## src/rtl/spm_serial_mult.sv

```systemverilog
// spm_serial_mult: serial-parallel multiplier built on a chain of carry-save cells.
//
// The WIDTH-bit multiplicand x is held in parallel across WIDTH cells. The multiplier y is
// fed through the chain one bit per cycle, LSB first, for 2*WIDTH cycles. Cell 0 yields
// one product bit per cycle. The bits are emitted serially on p/p_valid and are also
// assembled into the parallel product register.
//
// Ports:
//   clk      in   rising-edge clock
//   rst      in   asynchronous active-low reset
//   start    in   one-cycle request, accepted only while busy = 0
//   x        in   WIDTH     multiplicand, sampled on accept
//   y        in   WIDTH     multiplier, sampled on accept
//   busy     out  high while an operation is in flight
//   p        out  serial product bit, LSB first
//   p_valid  out  qualifies p
//   done     out  one-cycle pulse alongside the final product bit
//   product  out  2*WIDTH   parallel product, loaded in the done cycle and held otherwise
//
// Build option:
//   SPM_SIGNED_EN  When defined, x and y are treated as two's complement.
//                  When undefined (the default), both operands are unsigned.
module spm_serial_mult #(
    parameter int unsigned WIDTH = 8
) (
    input  logic               clk,
    input  logic               rst,
    input  logic               start,
    input  logic [WIDTH-1:0]   x,
    input  logic [WIDTH-1:0]   y,
    output logic               busy,
    output logic               p,
    output logic               p_valid,
    output logic               done,
    output logic [2*WIDTH-1:0] product
);

    localparam int unsigned PW    = 2 * WIDTH;
    localparam int unsigned CNT_W = $clog2(PW);
    localparam logic [CNT_W-1:0] LAST    = CNT_W'(PW - 1);
    localparam logic [CNT_W-1:0] LAST_M1 = CNT_W'(PW - 2);

    typedef enum logic {StIdle, StRun} state_e;

    state_e r_state, w_state_d;

    logic [WIDTH-1:0] r_x;      // multiplicand
    logic [WIDTH-1:0] r_y;      // remaining multiplier bits; bit 0 is the next serial bit
    logic [WIDTH-1:0] r_s;      // cell sum flops
    logic [WIDTH-1:0] r_c;      // cell carry flops (the top cell holds a borrow when signed)
    logic [CNT_W-1:0] r_cnt;    // index of the product bit currently on p
    logic [PW-1:0]    r_psr;    // product shift register, filled from the MSB end
    logic [PW-1:0]    r_product;
    logic             r_p;
    logic             r_p_valid;
    logic             r_done;

    logic             w_accept;
    logic             w_last;
    logic             w_step;
    logic [WIDTH-1:0] w_x_cur;
    logic [WIDTH-1:0] w_s_cur;
    logic [WIDTH-1:0] w_c_cur;
    logic             w_ybit;
    logic             w_y_fill;
    logic [WIDTH-1:0] w_y_src;
    logic [WIDTH-1:0] w_sum_in;
    logic [WIDTH-1:0] w_pp;
    logic [WIDTH-1:0] w_hsum;
    logic [WIDTH-1:0] w_cout;

    assign w_accept = (r_state == StIdle) && start;
    assign w_last   = (r_state == StRun) && (r_cnt == LAST);
    // A new product bit is computed on accept (bit 0) and on every RUN cycle but the last.
    assign w_step   = w_accept || ((r_state == StRun) && !w_last);

    // ------------------------------------------------------------------
    // Sequencer
    // ------------------------------------------------------------------
    always_ff @(posedge clk or negedge rst) begin
        if (!rst) begin
            r_state <= StIdle;
        end else begin
            r_state <= w_state_d;
        end
    end

    always_comb begin
        w_state_d = r_state;
        unique case (r_state)
            StIdle:  if (start)  w_state_d = StRun;
            StRun:   if (w_last) w_state_d = StIdle;
            default: w_state_d = StIdle;
        endcase
    end

    // ------------------------------------------------------------------
    // CSA cell chain
    // ------------------------------------------------------------------
    // On accept, the cells see cleared state and the freshly presented operands. This lets
    // bit 0 be computed in the accept cycle so that it appears on p one cycle later.
    assign w_x_cur = w_accept ? x    : r_x;
    assign w_s_cur = w_accept ? '0   : r_s;
    assign w_c_cur = w_accept ? '0   : r_c;
    assign w_ybit  = w_accept ? y[0] : r_y[0];
    assign w_y_src = w_accept ? y    : r_y;

`ifdef SPM_SIGNED_EN
    // Sign-extend the multiplier beyond its top bit.
    assign w_y_fill = w_y_src[WIDTH-1];
`else
    assign w_y_fill = 1'b0;
`endif

    always_comb begin
        // Each cell takes the sum of its upper neighbour. Nothing feeds the top cell from
        // above: every weight is already held inside the chain, including the top borrow.
        w_sum_in = {1'b0, w_s_cur[WIDTH-1:1]};
        w_pp     = w_x_cur & {WIDTH{w_ybit}};
        w_hsum   = w_pp ^ w_sum_in ^ w_c_cur;
        w_cout   = (w_pp & w_sum_in) | (w_pp & w_c_cur) | (w_sum_in & w_c_cur);
`ifdef SPM_SIGNED_EN
        // x[WIDTH-1] carries negative weight, so the top cell is a full subtractor:
        // sum_in - pp - borrow. Its difference bit equals the adder's sum bit, and its
        // carry flop holds a borrow instead.
        w_cout[WIDTH-1] = (~w_sum_in[WIDTH-1] & (w_pp[WIDTH-1] | w_c_cur[WIDTH-1]))
                        | (w_pp[WIDTH-1] & w_c_cur[WIDTH-1]);
`endif
    end

    // ------------------------------------------------------------------
    // Datapath and output registers
    // ------------------------------------------------------------------
    always_ff @(posedge clk or negedge rst) begin
        if (!rst) begin
            r_x       <= '0;
            r_y       <= '0;
            r_s       <= '0;
            r_c       <= '0;
            r_cnt     <= '0;
            r_psr     <= '0;
            r_product <= '0;
            r_p       <= 1'b0;
            r_p_valid <= 1'b0;
            r_done    <= 1'b0;
        end else if (w_step) begin
            r_s       <= w_hsum;
            r_c       <= w_cout;
            r_y       <= {w_y_fill, w_y_src[WIDTH-1:1]};
            r_p       <= w_hsum[0];
            r_p_valid <= 1'b1;
            if (w_accept) begin
                r_x    <= x;
                r_cnt  <= '0;
                r_psr  <= {w_hsum[0], {(PW-1){1'b0}}};
                r_done <= 1'b0;
            end else begin
                r_cnt  <= r_cnt + CNT_W'(1);
                r_psr  <= {w_hsum[0], r_psr[PW-1:1]};
                r_done <= (r_cnt == LAST_M1);
                if (r_cnt == LAST_M1) begin
                    r_product <= {w_hsum[0], r_psr[PW-1:1]};
                end
            end
        end else if (w_last) begin
            r_p       <= 1'b0;
            r_p_valid <= 1'b0;
            r_done    <= 1'b0;
        end
    end

    assign busy    = (r_state == StRun);
    assign p       = r_p;
    assign p_valid = r_p_valid;
    assign done    = r_done;
    assign product = r_product;

endmodule

```

## config.mk

```make
export PLATFORM = ihp-sg13g2
export DESIGN_NAME = spm_serial_mult
export DESIGN_NICKNAME = d
export VERILOG_FILES = /design/src/rtl/spm_serial_mult.sv
export SDC_FILE = /design/constraint.sdc
export NUM_CORES = 1
export LEC_CHECK = 0
export CELL_PAD_IN_SITES_DETAIL_PLACEMENT = 1
export CELL_PAD_IN_SITES_GLOBAL_PLACEMENT = 1
export CORE_UTILIZATION = 35
export DETAILED_ROUTE_END_ITERATION = 7
export DONT_BUFFER_PORTS = 1
export HOLD_SLACK_MARGIN = 0.02
export PLACE_DENSITY_LB_ADDON = 0.1
export SLEW_MARGIN = 20
export SYNTH_ARGS = -nofsm -noshare
export SYNTH_HDL_FRONTEND = slang
export SYNTH_SLANG_ARGS = --single-unit
```

## constraint.sdc

```tcl
create_clock -name clk -period 1.8 [get_ports clk]
set_clock_uncertainty 0.2 [all_clocks]
set_input_delay 0.36 -clock clk [delete_from_list [all_inputs] [get_ports clk]]
set_output_delay 0.36 -clock clk [all_outputs]
set_load 0.02 [all_outputs]
```

* After elaboration in Yosys (flattened, before gate mapping) *
Cells that the tools add are included.

word-level totals
  register bits after elaboration = 71
  bits in latches = 0
  bits in writable memories = 0
  bits in read-only memories = 0
  output and inout bits = 20
  memories kept = 0

operators by class
  $add $sub $neg = 1
  multiply operators = 0
  divide/modulo/power cells = 0
  order comparisons = 0
  equality and inequality tests = 2
  shift operators = 0
  multiplexer cells = 15
  bitwise gates (word level) = 10
  reductions and logical operators = 7

operators with widths
  operator                                      number
  2-to-1 mux 8 bit                              4
  AND 8 bit                                     2
  bitwise OR 8 bit                              2
  2-to-1 mux 15 bit                             1
  AND 7 x 8 -> 8 bit                            1
  AND 8 x 7 -> 8 bit                            1
  equality test 4 bit (second input constant)   2
  2-to-1 mux 1 bit                              8
  XOR 8 x 7 -> 8 bit                            1
  XOR 8 bit                                     1
  adder 4 x 1 -> 4 bit (second input constant)  1
  2-to-1 mux 4 bit                              1
  logical AND 1 bit                             3
  AND reduction 3 bit                           1
  inverter 1 bit                                2
  case mux 1 bit (2 select lines)               1
  nonzero test 2 bit                            1
  logical NOT 1 bit                             1
  logical OR 1 bit                              1

* Logic depth before layout (Yosys ltp) *
Gate-level depths: netlist of the first run.

  depth in word-level cells = 7
  gate-level depth with buffers = 9
  mapped depth without buffers = 6

* Worst setup path after synthesis of the first run *
No wires, ideal clock.

  path kind = reg-to-reg
  start = register r_state, in the netlist busy
  end = register r_product[10], in the netlist product[10]
  arrival = 1091 ps
  slack = 386 ps
  cell stages (with the launch flop) = 6
  period minus slack after synthesis = 1414 ps
  cells stage by stage = dfrbpq_1 -> buf_16 -> inv_8 -> nor4_2 -> buf_8 -> mux2_1

between the ends
  longest elaborated chain between the ends = 5
  elaborated cells between the ends (all ways) = 8

ends and longest elaborated chain
  what                                    line  text
  start: declaration                      45    state_e r_state, w_state_d;
  start signal: assignment                82    r_state <= StIdle;
  start signal: assignment                84    r_state <= w_state_d;
  logical AND 1 bit                       73    assign w_last = (r_state == StRun) && (r_cnt == LAST);
  logical NOT 1 bit                       75    assign w_step = w_accept || ((r_state == StRun) && !w_last);
  logical AND 1 bit                       75
  logical OR 1 bit                        75
  AND reduction 3 bit (no source line) *  n/a
  end signal: assignment                  162   r_product <= {w_hsum[0], r_psr[PW-1:1]};
  end: declaration                        53    logic [PW-1:0] r_product;

Every way passes the cells marked *; elsewhere a longest branch is shown, timed or not.
A chain may end at the register's enable or synchronous reset.

* Worst setup path after layout of the first run *
  start = register r_state, in the netlist busy
  end = register r_y[3]

between the ends
  longest elaborated chain between the ends = 4
  elaborated cells between the ends (all ways) = 7

ends and longest elaborated chain
  what                    line  text
  logical AND 1 bit       73
  logical NOT 1 bit       75
  logical AND 1 bit       75
  logical OR 1 bit        75
  end signal: assignment  149   r_y <= {w_y_fill, w_y_src[WIDTH-1:1]};
  end: declaration        48    logic [WIDTH-1:0] r_y;

Parallel ways exist; a longest one is shown, timed or not.

==> summary.json, run 1 <==
{
  "outcome": "finished with violations",
  "failed_checks": "max-fanout violations",
  "initial_core_util_pct": 36.2,
  "synth.avg_cell_area_um2": 19.5,
  "floorplan.rows": 33,
  "setup_viol": 0,
  "crit-reg2reg-launch": "busy",
  "worstSetupStartpointType": "register",
  "pre_cts_ws_ps": 196,
  "cts_htree_levels": 4,
  "ios": 39,
  "clk_latency_ps": 330,
  "clk_pin_slew_ps": 30,
  "timing_max_transition_violations_final": 0,
  "final_min_period_over_clock_period_pct": 87.8,
  "detail_route.wirelength.metal2_mm": 5.29,
  "sum_of_net_half_perimeters_after_detailed_placement_mm": 7.08,
  "fp.dieH_um": 164,
  "finalWorstSetupSlack_ps": 219,
  "worst_setup_path_end_kind": "register",
  "hold_start": "r_c[7]",
  "finalCriticalPeriod_ps": 1580,
  "max_cap_viol_count": 0,
  "drv_fanout": 2,
  "synth_compound_area_share_pct": 12.4,
  "yosysWarnings": 1,
  "synth-seq-cells": 69,
  "detailroute.wirelength.metal3_mm": 5.19,
  "cts.repair.resized": 0,
  "yosys.area_share.simple_pct": 11.2,
  "tritoncts": "built",
  "routed-wl-metal4_um": 29,
  "cts_root_buf": "buf_4",
  "num_antenna_cells": 0,
  "cts.sink_count": 69,
  "post-cts-setup-buffer-count": 0,
  "slowest_stage": "dfrbpq_1",
  "well_tap_count": 0,
  "number_of_global_route_vias_before_repair": 2520,
  "detail-route-antenna-nets": 0,
  "crit_path_cell_trace": "buf_2 > inv_8 > a21oi_1 > buf_2 > buf_1 > a22oi_1 > o21ai_1",
  "critical_path.most_common_cell": "buf_2",
  "gr-usage-all-layers_pct": 5.58,
  "routed-via-count": 2240,
  "cellLeakagePower_nw": 602,
  "timing_worst_slew_pin_value_ps": 347,
  "ir_drop_mv": 6.37,
  "fin_setup_tns_ps": 0,
  "cp_slowest_stage_delay_ps": 280,
  "synth_comb_area_leader": "compound AO/OA/AOI/OAI gates",
  "synth_xor_xnor_area_share_pct": 3.74,
  "finalNetCount": 365,
  "cp_data_arrival_time_ps": 1570,
  "wl_per_cell_um": 29.6,
  "finalHoldViolations": 0,
  "die_area_um2": 26900,
  "cts_inserted_buffers": 17,
  "criticalPathCategory": "reg2reg",
  "muxShareOfSynthArea_pct": 9.67,
  "cell_area_after_synthesis_um2": 5820,
  "grt_setup_unrepaired": "no",
  "holdCritPathClass": "reg2reg",
  "drive_above_1_share_pct": 7.32,
  "grt_antenna_before_repair": 0,
  "timing.critical_path.from": "busy",
  "die_width_um": 164,
  "critPathRequiredTime_ps": 1790,
  "finalWirelength_mm": 10.5,
  "ys_seq_area_share_pct": 58.1,
  "detailedRoute.firstPassIterationCount": 4,
  "cpLargestDelayFamily": "buffers and inverters",
  "grt_overflow": 0,
  "n_fill_cell": 1063,
  "routed.top_layer": "Metal4",
  "via_per_inst": 6.31,
  "timing.fmax_mhz": 633,
  "netlist_instances": 298,
  "mappedNetlistNets": 317,
  "portBuffers": 0,
  "synth_cell_types": 26,
  "timing.critical_path.fanout_max": 8,
  "drcViolationCount": 0,
  "globalplace.congestion": 0.478,
  "grt_first_pass_wirelength_mm": 16.7,
  "critical_path.n_buffers_inverters": 4,
  "grt_max_degree": 70,
  "slew_headroom_pct": 86.1,
  "area.growth.synth_to_final_pct": 14.0,
  "cellPowerDensity_nw_per_um2": 903,
  "coreArea_um2": 16000,
  "dr.first_iter.drc_count": 65,
  "clk_path_buf_depth": 2
}
[flip-flops by register name, indices dropped and copies added (netlist names)]
name and flops:
r_s 8, product 16, r_cnt 4, r_psr 14
p 1, done 1, busy 1, r_x 8
p_valid 1, r_c 8, r_y 7
[synth_stat cells, drive strengths merged]
| master | count | area (µm²) |
|---|---|---|
| a22oi | 14 | 152 |
| a21o | 9 | 114 |
| xor2 | 3 | 43.5 |
| nand3 | 8 | 72.6 |
| dfrbpq | 69 | 3380 |
| nand4 | 1 | 10.9 |
| and2 | 11 | 99.8 |
| nor2 | 5 | 36.3 |
| nor2b | 3 | 27.2 |
| nor4 | 1 | 21.8 |
| o21ai | 37 | 336 |
| and3 | 1 | 12.7 |
| mux2 | 31 | 562 |
| xnor2 | 12 | 174 |
| a21oi | 10 | 90.7 |
| inv | 14 | 88.9 |
| nand2b | 2 | 23.6 |
| nand2 | 48 | 348 |
| a221oi | 2 | 29.0 |
| buf | 17 | 191 |
[final timing paths]
kind | end | slack (ps) | depth (start not counted)
worst max-delay path | r_y[3] | 220 | 7
worst min-delay path | r_c[7] | 80 | 2
worst max register to register | r_y[3] | 220 | 7
worst min register to register | r_c[7] | 80 | 2
max in group asynchronous | r_s[2] | 1260 | 1
min in group asynchronous | product[11] | 90 | 1
[tightest hold or removal path, cell delays in order, from the launching register on]
cell and delay, ps:
dfrbpq_1 180, inv_1 30, a21oi_1 30
[cells in the final DEF, fill, tap and decap left out, drive strengths merged, types with 2 or more instances in the layout]
cell / Yosys / layout
mux2: 31 / 31
and2: 11 / 11
nand2: 48 / 48
a21o: 9 / 9
a22oi: 14 / 14
dfrbpq: 69 / 69
dlygate4sd3: 0 / 19
inv: 14 / 25
xor2: 3 / 3
xnor2: 12 / 12
a21oi: 10 / 10
nor2: 5 / 5
nor2b: 3 / 3
buf: 17 / 44
nand3: 8 / 8
nand2b: 2 / 2
o21ai: 37 / 37
a221oi: 2 / 2
[power breakdown]
group | switching [W] | internal [W]
clock network | 0.000447 | 0.000687
logic | 0.000760 | 0.000681
registers | 0.000413 | 0.00300
[cell families (layout without fill, tap and decap cells)]
| logic type | count (synthesis) | after routing |
|---|---|---|
| AO/OA/AOI/OAI | 72 | 72 |
| buffers and inverters | 31 | 88 |
| flip-flops | 69 | 69 |
| XOR/XNOR | 15 | 15 |
| AND/OR/NAND/NOR | 80 | 80 |
| multiplexers | 31 | 31 |
[through the flow]
stage / total power, W / instances / util, % / hold WS, ps / instance area, µm²
floorplan: 0.00447 / 298 / - / 55.1 / 5820
global placement: 0.00480 / 307 / 36.3 / 67.8 / 5820
detailed placement: 0.00484 / 307 / 36.3 / 73.3 / 5820
CTS: 0.00602 / 353 / 40.9 / -46.6 / 6570
global route: 0.00633 / 355 / 41.3 / 42.9 / 6630
finish: 0.00599 / 355 / 41.3 / 78.1 / 6630
[layer usage]
layer	track usage [%]	vias to the layer above
Metal1	-	1182
Metal2	13.0	1048
Metal3	9.67	10
Metal4	0	0
Metal5	0	-
[what timing repair did]
action                                  in CTS  in global routing
endpoints found under the setup margin       0                  0
hold buffers                                18                  2
hold endpoints to repair                    95                 70
[layout make-up]
class | instances | area, µm² | area share [%]
clock buffers | 17 | 392 | 5.91
clock inverters | 11 | 59.9 | 0.903
inverters | 14 | 88.9 | 1.34
multi-input cells | 198 | 2160 | 32.5
flip-flops and latches | 69 | 3380 | 51.0
repair buffers | 46 | 553 | 8.35
(Power assumes the default switching activity.)
==> run 2, diff against run 1 <==
CORE_ASPECT_RATIO = 1.1   (was not set)
PLACE_DENSITY_LB_ADDON = 0.3   (was 0.1)
==> run 2 against run 1 <==
Effect of this change: sequential power is essentially flat; final area grew 1.2%; clock power is essentially flat; die area is essentially flat; maximum frequency shrank 4.5%; global-route usage shrank 0.051 points; via count grew 2.5%; largest cell class unchanged; combinational power is essentially flat; the run still ends with max-fanout violations unresolved.
==> summary.json, run 2 (same netlist as run 1, synthesis figures left out) <==
{
  "max_cap_viol_count": {"value": 0, "change": "unchanged"},
  "criticalPathCategory": "in2reg",
  "die_area": {"value": 26900, "unit": "µm²", "change": "about the same"},
  "placedCellCount": {"value": 309, "change": "+0.65%"},
  "routed-via-count": {"value": 2296, "change": "+2.5%"},
  "grt_setup_unrepaired": "no",
  "drive_above_1_share": {"value": 6.93, "unit": "%", "change": "-0.40 points"},
  "timing.fmax": {"value": 604, "unit": "MHz", "change": "-4.5%"},
  "n_fill_cell": {"value": 1074, "change": "+1.0%"},
  "initial_core_util": {"value": 35.9, "unit": "%", "change": "-0.33 points"},
  "tritoncts": "built",
  "cts_inserted_buffers": {"value": 17, "change": "unchanged"},
  "num_antenna_cells": {"value": 0, "change": "unchanged"},
  "setup_viol": {"value": 0, "change": "unchanged"},
  "critical_path.most_common_cell": "a21o_1",
  "detailroute.wirelength.metal3": {"value": 4.61, "unit": "mm", "change": "-11%"},
  "worst_hold_slack": {"value": 86.1, "unit": "ps", "change": "+7.98 ps"},
  "grt_antenna_before_repair": {"value": 0, "change": "unchanged"},
  "mostFrequentLayoutCells": "69 x dfrbpq_1, 48 x nand2_1, 37 x o21ai_1",
  "outcome": "finished with violations",
  "timing_worst_slew_pin_value": {"value": 377, "unit": "ps", "change": "+29.7 ps"},
  "grt_first_pass_wirelength": {"value": 16.5, "unit": "mm", "change": "-1.5%"},
  "layout.area.seq": {"value": 3380, "unit": "µm²", "change": "unchanged"},
  "floorplan.rows": {"value": 35, "change": "+6.1%"},
  "portBuffers": {"value": 0, "change": "unchanged"},
  "critical_path.n_buffers_inverters": {"value": 3, "change": "-1"},
  "cp_data_arrival_time": {"value": 1670, "unit": "ps", "change": "+100 ps"},
  "fin_setup_tns": {"value": 0, "unit": "ps", "change": "unchanged"},
  "via_per_inst": {"value": 6.36, "change": "+0.80%"},
  "cts.sink_count": {"value": 69, "change": "unchanged"},
  "grt_max_degree": {"value": 70, "change": "unchanged"},
  "multi_input_area": {"value": 2160, "unit": "µm²", "change": "unchanged"},
  "detailedRoute.firstPassIterationCount": {"value": 4, "change": "unchanged"},
  "fp.dieH": {"value": 170, "unit": "µm", "change": "+3.8%"},
  "crit_path_cell_trace": "dlygate4sd3_1 > nor2_1 > a21o_1 > inv_1 > buf_1 > nand3_1 > a21oi_1 > a21o_1",
  "cellPowerDensity": {"value": 893, "unit": "nW/µm²", "change": "-1.2%"},
  "number_of_global_route_vias_before_repair": {"value": 2472, "change": "-1.9%"},
  "globalplace.congestion": {"value": 0.481, "change": "+0.77%"},
  "well_tap_count": {"value": 0, "change": "unchanged"},
  "ios": {"value": 39, "change": "unchanged"},
  "die_width": {"value": 158, "unit": "µm", "change": "-3.7%"},
  "grt_overflow": {"value": 0, "change": "unchanged"},
  "commonest_non_fill_non_tap_cell_in_the_layout": "dfrbpq_1",
  "finalWorstSetupSlack": {"value": 146, "unit": "ps", "change": "-73.9 ps"},
  "totalPowerFinal": {"value": 0.00599, "unit": "W", "change": "about the same"},
  "cp_slowest_stage_delay": {"value": 420, "unit": "ps", "change": "+140 ps"},
  "finalWirelength": {"value": 10.6, "unit": "mm", "change": "+1.3%"},
  "routed-wl-metal4": {"value": 90, "unit": "µm", "change": "+210%"},
  "gr-usage-all-layers": {"value": 5.53, "unit": "%", "change": "-0.051 points"},
  "clk_pin_slew": {"value": 30, "unit": "ps", "change": "about the same"},
  "slew_headroom": {"value": 85.0, "unit": "%", "change": "-1.2 points"},
  "cellLeakagePower": {"value": 607, "unit": "nW", "change": "+0.76%"},
  "timing_max_transition_violations_final": {"value": 0, "change": "unchanged"},
  "detail_route.wirelength.metal2": {"value": 5.94, "unit": "mm", "change": "+12%"},
  "timing.critical_path.fanout_max": {"value": 6, "change": "-2"},
  "slowest_stage": "dlygate4sd3_1",
  "failed_checks": "max-fanout violations",
  "cpLargestDelayFamily": "buffers and inverters",
  "drcViolationCount": {"value": 0, "change": "unchanged"},
  "critPathRequiredTime": {"value": 1810, "unit": "ps", "change": "+20 ps"},
  "final_min_period_over_clock_period": {"value": 91.9, "unit": "%", "change": "+4.1 points"},
  "area.growth.synth_to_final_pct": 15.4,
  "clk_path_buf_depth": {"value": 2, "change": "unchanged"},
  "drv_fanout": {"value": 2, "change": "unchanged"},
  "max_ffs_per_register": {"value": 16, "change": "unchanged"},
  "detail-route-antenna-nets": {"value": 0, "change": "unchanged"},
  "worst_setup_path_end_kind": "register",
  "holdCritPathClass": "in2async",
  "sum_of_net_half_perimeters_after_detailed_placement": {"value": 7.02, "unit": "mm", "change": "-0.90%"},
  "finalHoldViolations": {"value": 0, "change": "unchanged"},
  "worstSetupStartpointType": "input port",
  "wl_per_cell": {"value": 29.5, "unit": "µm", "change": "-0.36%"},
  "pre_cts_ws": {"value": 193, "unit": "ps", "change": "-3.64 ps"},
  "finalCriticalPeriod": {"value": 1650, "unit": "ps", "change": "+73.9 ps"},
  "cts_htree_levels": {"value": 4, "change": "unchanged"},
  "ir_drop": {"value": 22.1, "unit": "mV", "change": "+250%"},
  "cts_root_buf": "buf_4",
  "clk_latency": {"value": 330, "unit": "ps", "change": "about the same"},
  "dr.first_iter.drc_count": {"value": 110, "change": "+69%"},
  "coreArea": {"value": 16200, "unit": "µm²", "change": "+0.92%"},
  "number_of_standard_cells_in_the_final_layout_excluding_fillers": {"value": 361, "change": "+1.7%"},
  "finalNetCount": {"value": 371, "change": "+1.6%"}
}
[run 2: path summary, 6_finish.rpt]
kind	startpoint	depth (start not counted)	end	slack, ps
worst max-delay path	start	8	r_c[4]	150
worst min-delay path	rst	1	r_s[4]	90
worst max register to register	busy	5	r_x[7]	230
worst min register to register	r_c[7]	2	r_c[7]	90
max in group asynchronous	rst	1	product[8]	960
min in group clk	r_c[7]	2	r_c[7]	90
[run 2: layer usage]
metal,part of all wire (%),track usage (%),up-vias
Metal1,-,-,1195
Metal2,56,14.0,1089
Metal3,43,8.64,12
Metal4,0.85,0,0
Metal5,0,0,-
[run 2: timing repair]
action	4_1_cts	5_1_grt
gates resized for setup	0	0
setup buffers	0	0
endpoints found under the hold margin	77	70
hold buffers	18	6
[run 2: final cells by class]
class	count	area share, %
flip-flops and latches	69	50.4
clock inverters	11	0.893
repair buffers	52	9.41
clock buffers	17	5.84
inverters	14	1.33
multi-input cells	198	32.1
[run 2: stage by stage]
stage / utilization [%] / instance area (µm²)
2_1_floorplan: - / 5820
3_3_place_gp: 36.0 / 5840
3_5_place_dp: 36.0 / 5840
4_1_cts: 40.6 / 6580
5_1_grt: 41.4 / 6710
6_report: 41.4 / 6710
[run 2: power breakdown]
group	internal, W	switching (W)
clock	0.000687	0.000446
combinational	0.000686	0.000755
sequential	0.00300	0.000416
[run 2: worst reg2reg max path: stages, from the launching register on]
cell and delay, ps:
dfrbpq_1 330, nand2b_2 190, buf_2 150, buf_1 190
buf_1 210, mux2_1 200
==> run 3, diff against run 2 <==
SETUP_SLACK_MARGIN = 0.15   (was not set)
clock period = 1.9 ns   (was 1.8 ns; I/O delays follow)
==> run 3 against run 2 <==
Effect of this change: the flow still finishes with violations (max-fanout violations); sequential share of layout area barely moved; via count is 0.96% lower; die area unchanged; critical path depth down 3; hold slack got worse by 48 ps; critical path type is now reg2reg; highest routed layer unchanged.
==> summary.json, run 3 (same netlist as run 1, synthesis figures left out) <==
{
  "cts.repair.resized": {"value": 0, "change": "unchanged"},
  "detail-route-antenna-nets": {"value": 0, "change": "unchanged"},
  "grt_setup_unrepaired": "no",
  "globalplace.congestion": {"value": 0.483, "change": "+0.39%"},
  "cts_root_buf": "buf_4",
  "drive_above_1_share": {"value": 5.79, "unit": "%", "change": "-1.1 points"},
  "pre_cts_ws": {"value": 327, "unit": "ps", "change": "+134 ps"},
  "grt_max_degree": {"value": 70, "change": "unchanged"},
  "commonest_non_fill_non_tap_cell_in_the_layout": "dfrbpq_1",
  "drv_fanout": {"value": 4, "change": "+2"},
  "timing_max_transition_violations_final": {"value": 0, "change": "unchanged"},
  "outcome": "finished with violations",
  "timing_worst_slew_pin_value": {"value": 677, "unit": "ps", "change": "+300 ps"},
  "dr.first_iter.drc_count": {"value": 97, "change": "-12%"},
  "finalWorstSetupSlack": {"value": 318, "unit": "ps", "change": "+172 ps"},
  "multi_input_area": {"value": 2160, "unit": "µm²", "change": "unchanged"},
  "routed-wl-metal4": {"value": 63, "unit": "µm", "change": "-30%"},
  "finalWirelength": {"value": 10.8, "unit": "mm", "change": "+1.4%"},
  "worst_hold_slack": {"value": 37.8, "unit": "ps", "change": "-48.3 ps"},
  "fin_setup_tns": {"value": 0, "unit": "ps", "change": "unchanged"},
  "worstSetupStartpointType": "register",
  "cellPowerDensity": {"value": 848, "unit": "nW/µm²", "change": "-5.0%"},
  "initial_core_util": {"value": 35.9, "unit": "%", "change": "unchanged"},
  "cp_data_arrival_time": {"value": 1600, "unit": "ps", "change": "-70 ps"},
  "layout.area.seq": {"value": 3380, "unit": "µm²", "change": "unchanged"},
  "totalPowerFinal": {"value": 0.00568, "unit": "W", "change": "-5.1%"},
  "cts_inserted_buffers": {"value": 17, "change": "unchanged"},
  "area.growth.synth_to_final": {"value": 15.3, "unit": "%", "change": "about the same"},
  "final_min_period_over_clock_period_pct": 83.3,
  "finalCriticalPeriod_ps": 1580,
  "cellLeakagePower": {"value": 606, "unit": "nW", "change": "-0.20%"},
  "floorplan.rows": {"value": 35, "change": "unchanged"},
  "mostFrequentLayoutCells": "69 x dfrbpq_1, 48 x nand2_1, 37 x o21ai_1",
  "grt_overflow": {"value": 0, "change": "unchanged"},
  "ir_drop": {"value": 14.8, "unit": "mV", "change": "-33%"},
  "detailroute.wirelength.metal3": {"value": 4.57, "unit": "mm", "change": "-1.0%"},
  "clk_latency": {"value": 330, "unit": "ps", "change": "about the same"},
  "coreArea": {"value": 16200, "unit": "µm²", "change": "unchanged"},
  "fp.dieH": {"value": 170, "unit": "µm", "change": "unchanged"},
  "cts.sink_count": {"value": 69, "change": "unchanged"},
  "well_tap_count": {"value": 0, "change": "unchanged"},
  "timing.fmax_mhz": 632,
  "n_fill_cell": {"value": 1074, "change": "unchanged"},
  "finalHoldViolations": {"value": 0, "change": "unchanged"},
  "max_cap_viol_count": {"value": 0, "change": "unchanged"},
  "detailedRoute.firstPassIterationCount": {"value": 4, "change": "unchanged"},
  "cts_htree_levels": {"value": 4, "change": "unchanged"},
  "criticalPathCategory": "reg2reg",
  "number_of_global_route_vias_before_repair": {"value": 2477, "change": "+0.20%"},
  "sum_of_net_half_perimeters_after_detailed_placement": {"value": 7.13, "unit": "mm", "change": "+1.6%"},
  "finalNetCount": {"value": 373, "change": "+0.54%"},
  "grt_first_pass_wirelength": {"value": 17.0, "unit": "mm", "change": "+3.2%"},
  "max_ffs_per_register": {"value": 16, "change": "unchanged"},
  "grt_antenna_before_repair": {"value": 0, "change": "unchanged"},
  "num_antenna_cells": {"value": 0, "change": "unchanged"},
  "drcViolationCount": {"value": 0, "change": "unchanged"},
  "post-route-util": {"value": 41.4, "unit": "%", "change": "about the same"},
  "setup_viol": {"value": 0, "change": "unchanged"},
  "die_width": {"value": 158, "unit": "µm", "change": "unchanged"},
  "routed-via-count": {"value": 2274, "change": "-0.96%"},
  "via_per_inst": {"value": 6.26, "change": "-1.5%"},
  "critPathRequiredTime": {"value": 1920, "unit": "ps", "change": "+110 ps"},
  "timing.critical_path.fanout_max": {"value": 8, "change": "+2"},
  "tritoncts": "built",
  "cts_hold_buffers_added": {"value": 18, "change": "unchanged"},
  "ios": {"value": 39, "change": "unchanged"},
  "detail_route.wirelength.metal2": {"value": 6.16, "unit": "mm", "change": "+3.8%"},
  "failed_checks": "max-fanout violations",
  "wl_per_cell": {"value": 29.7, "unit": "µm", "change": "+0.84%"},
  "worst_setup_path_end_kind": "register",
  "portBuffers": {"value": 0, "change": "unchanged"},
  "die_area": {"value": 26900, "unit": "µm²", "change": "unchanged"},
  "slew_headroom": {"value": 73.0, "unit": "%", "change": "-12 points"},
  "clk_path_buf_depth": {"value": 2, "change": "unchanged"},
  "holdCritPathClass": "in2reg",
  "gr-usage-all-layers": {"value": 5.61, "unit": "%", "change": "+0.078 points"},
  "clk_pin_slew": {"value": 30, "unit": "ps", "change": "about the same"},
  "post-cts-setup-buffer-count": {"value": 0, "change": "unchanged"}
}
==> run 3: power breakdown <==
part / total, W / switching, W / internal (W)
Clock: 0.00108 / 0.000430 / 0.000651
Combinational: 0.00137 / 0.000713 / 0.000658
Sequential: 0.00323 / 0.000391 / 0.00284
Total: 0.00568 / 0.00153 / 0.00415
==> run 3: worst paths after layout <==
check	start	end	slack [ps]	depth (start not counted)
max in group asynchronous	rst	product[5]	530	1
min in group asynchronous	rst	r_cnt[2]	570	1
max reg2reg	busy	r_x[7]	320	5
min	start	done	40	2
max	busy	r_x[7]	320	5
min reg2reg	r_c[7]	r_c[7]	80	2
==> run 3: layout make-up <==
type / count / share of cell area [%]
Multi-Input combinational cell: 198 / 32.2
Clock inverter: 11 / 0.893
Inverter: 14 / 1.33
Timing Repair Buffer: 54 / 9.34
Sequential cell: 69 / 50.4
Clock buffer: 17 / 5.85
==> run 3: critical path, stage by stage (launching register included) <==
cell and delay, ps:
dfrbpq_1 300, nand2b_2 170, buf_1 200, buf_1 180
buf_1 210, mux2_1 200
==> run 3: stage by stage <==
stage                     instances  area, µm²
after detailed placement        311       5860
after global placement          311       5860
final                           363       6700
after floorplan                 298       5820
after global routing            363       6700
after CTS                       357       6600
==> run 3: metal layers <==
| layer | global-route usage [%] | vias up | part of all wire [%] |
|---|---|---|---|
| Metal1 | - | 1204 | - |
| Metal2 | 14.4 | 1056 | 57 |
| Metal3 | 8.63 | 14 | 42 |
| Metal4 | 0 | 0 | 0.58 |
| Metal5 | 0 | - | 0 |
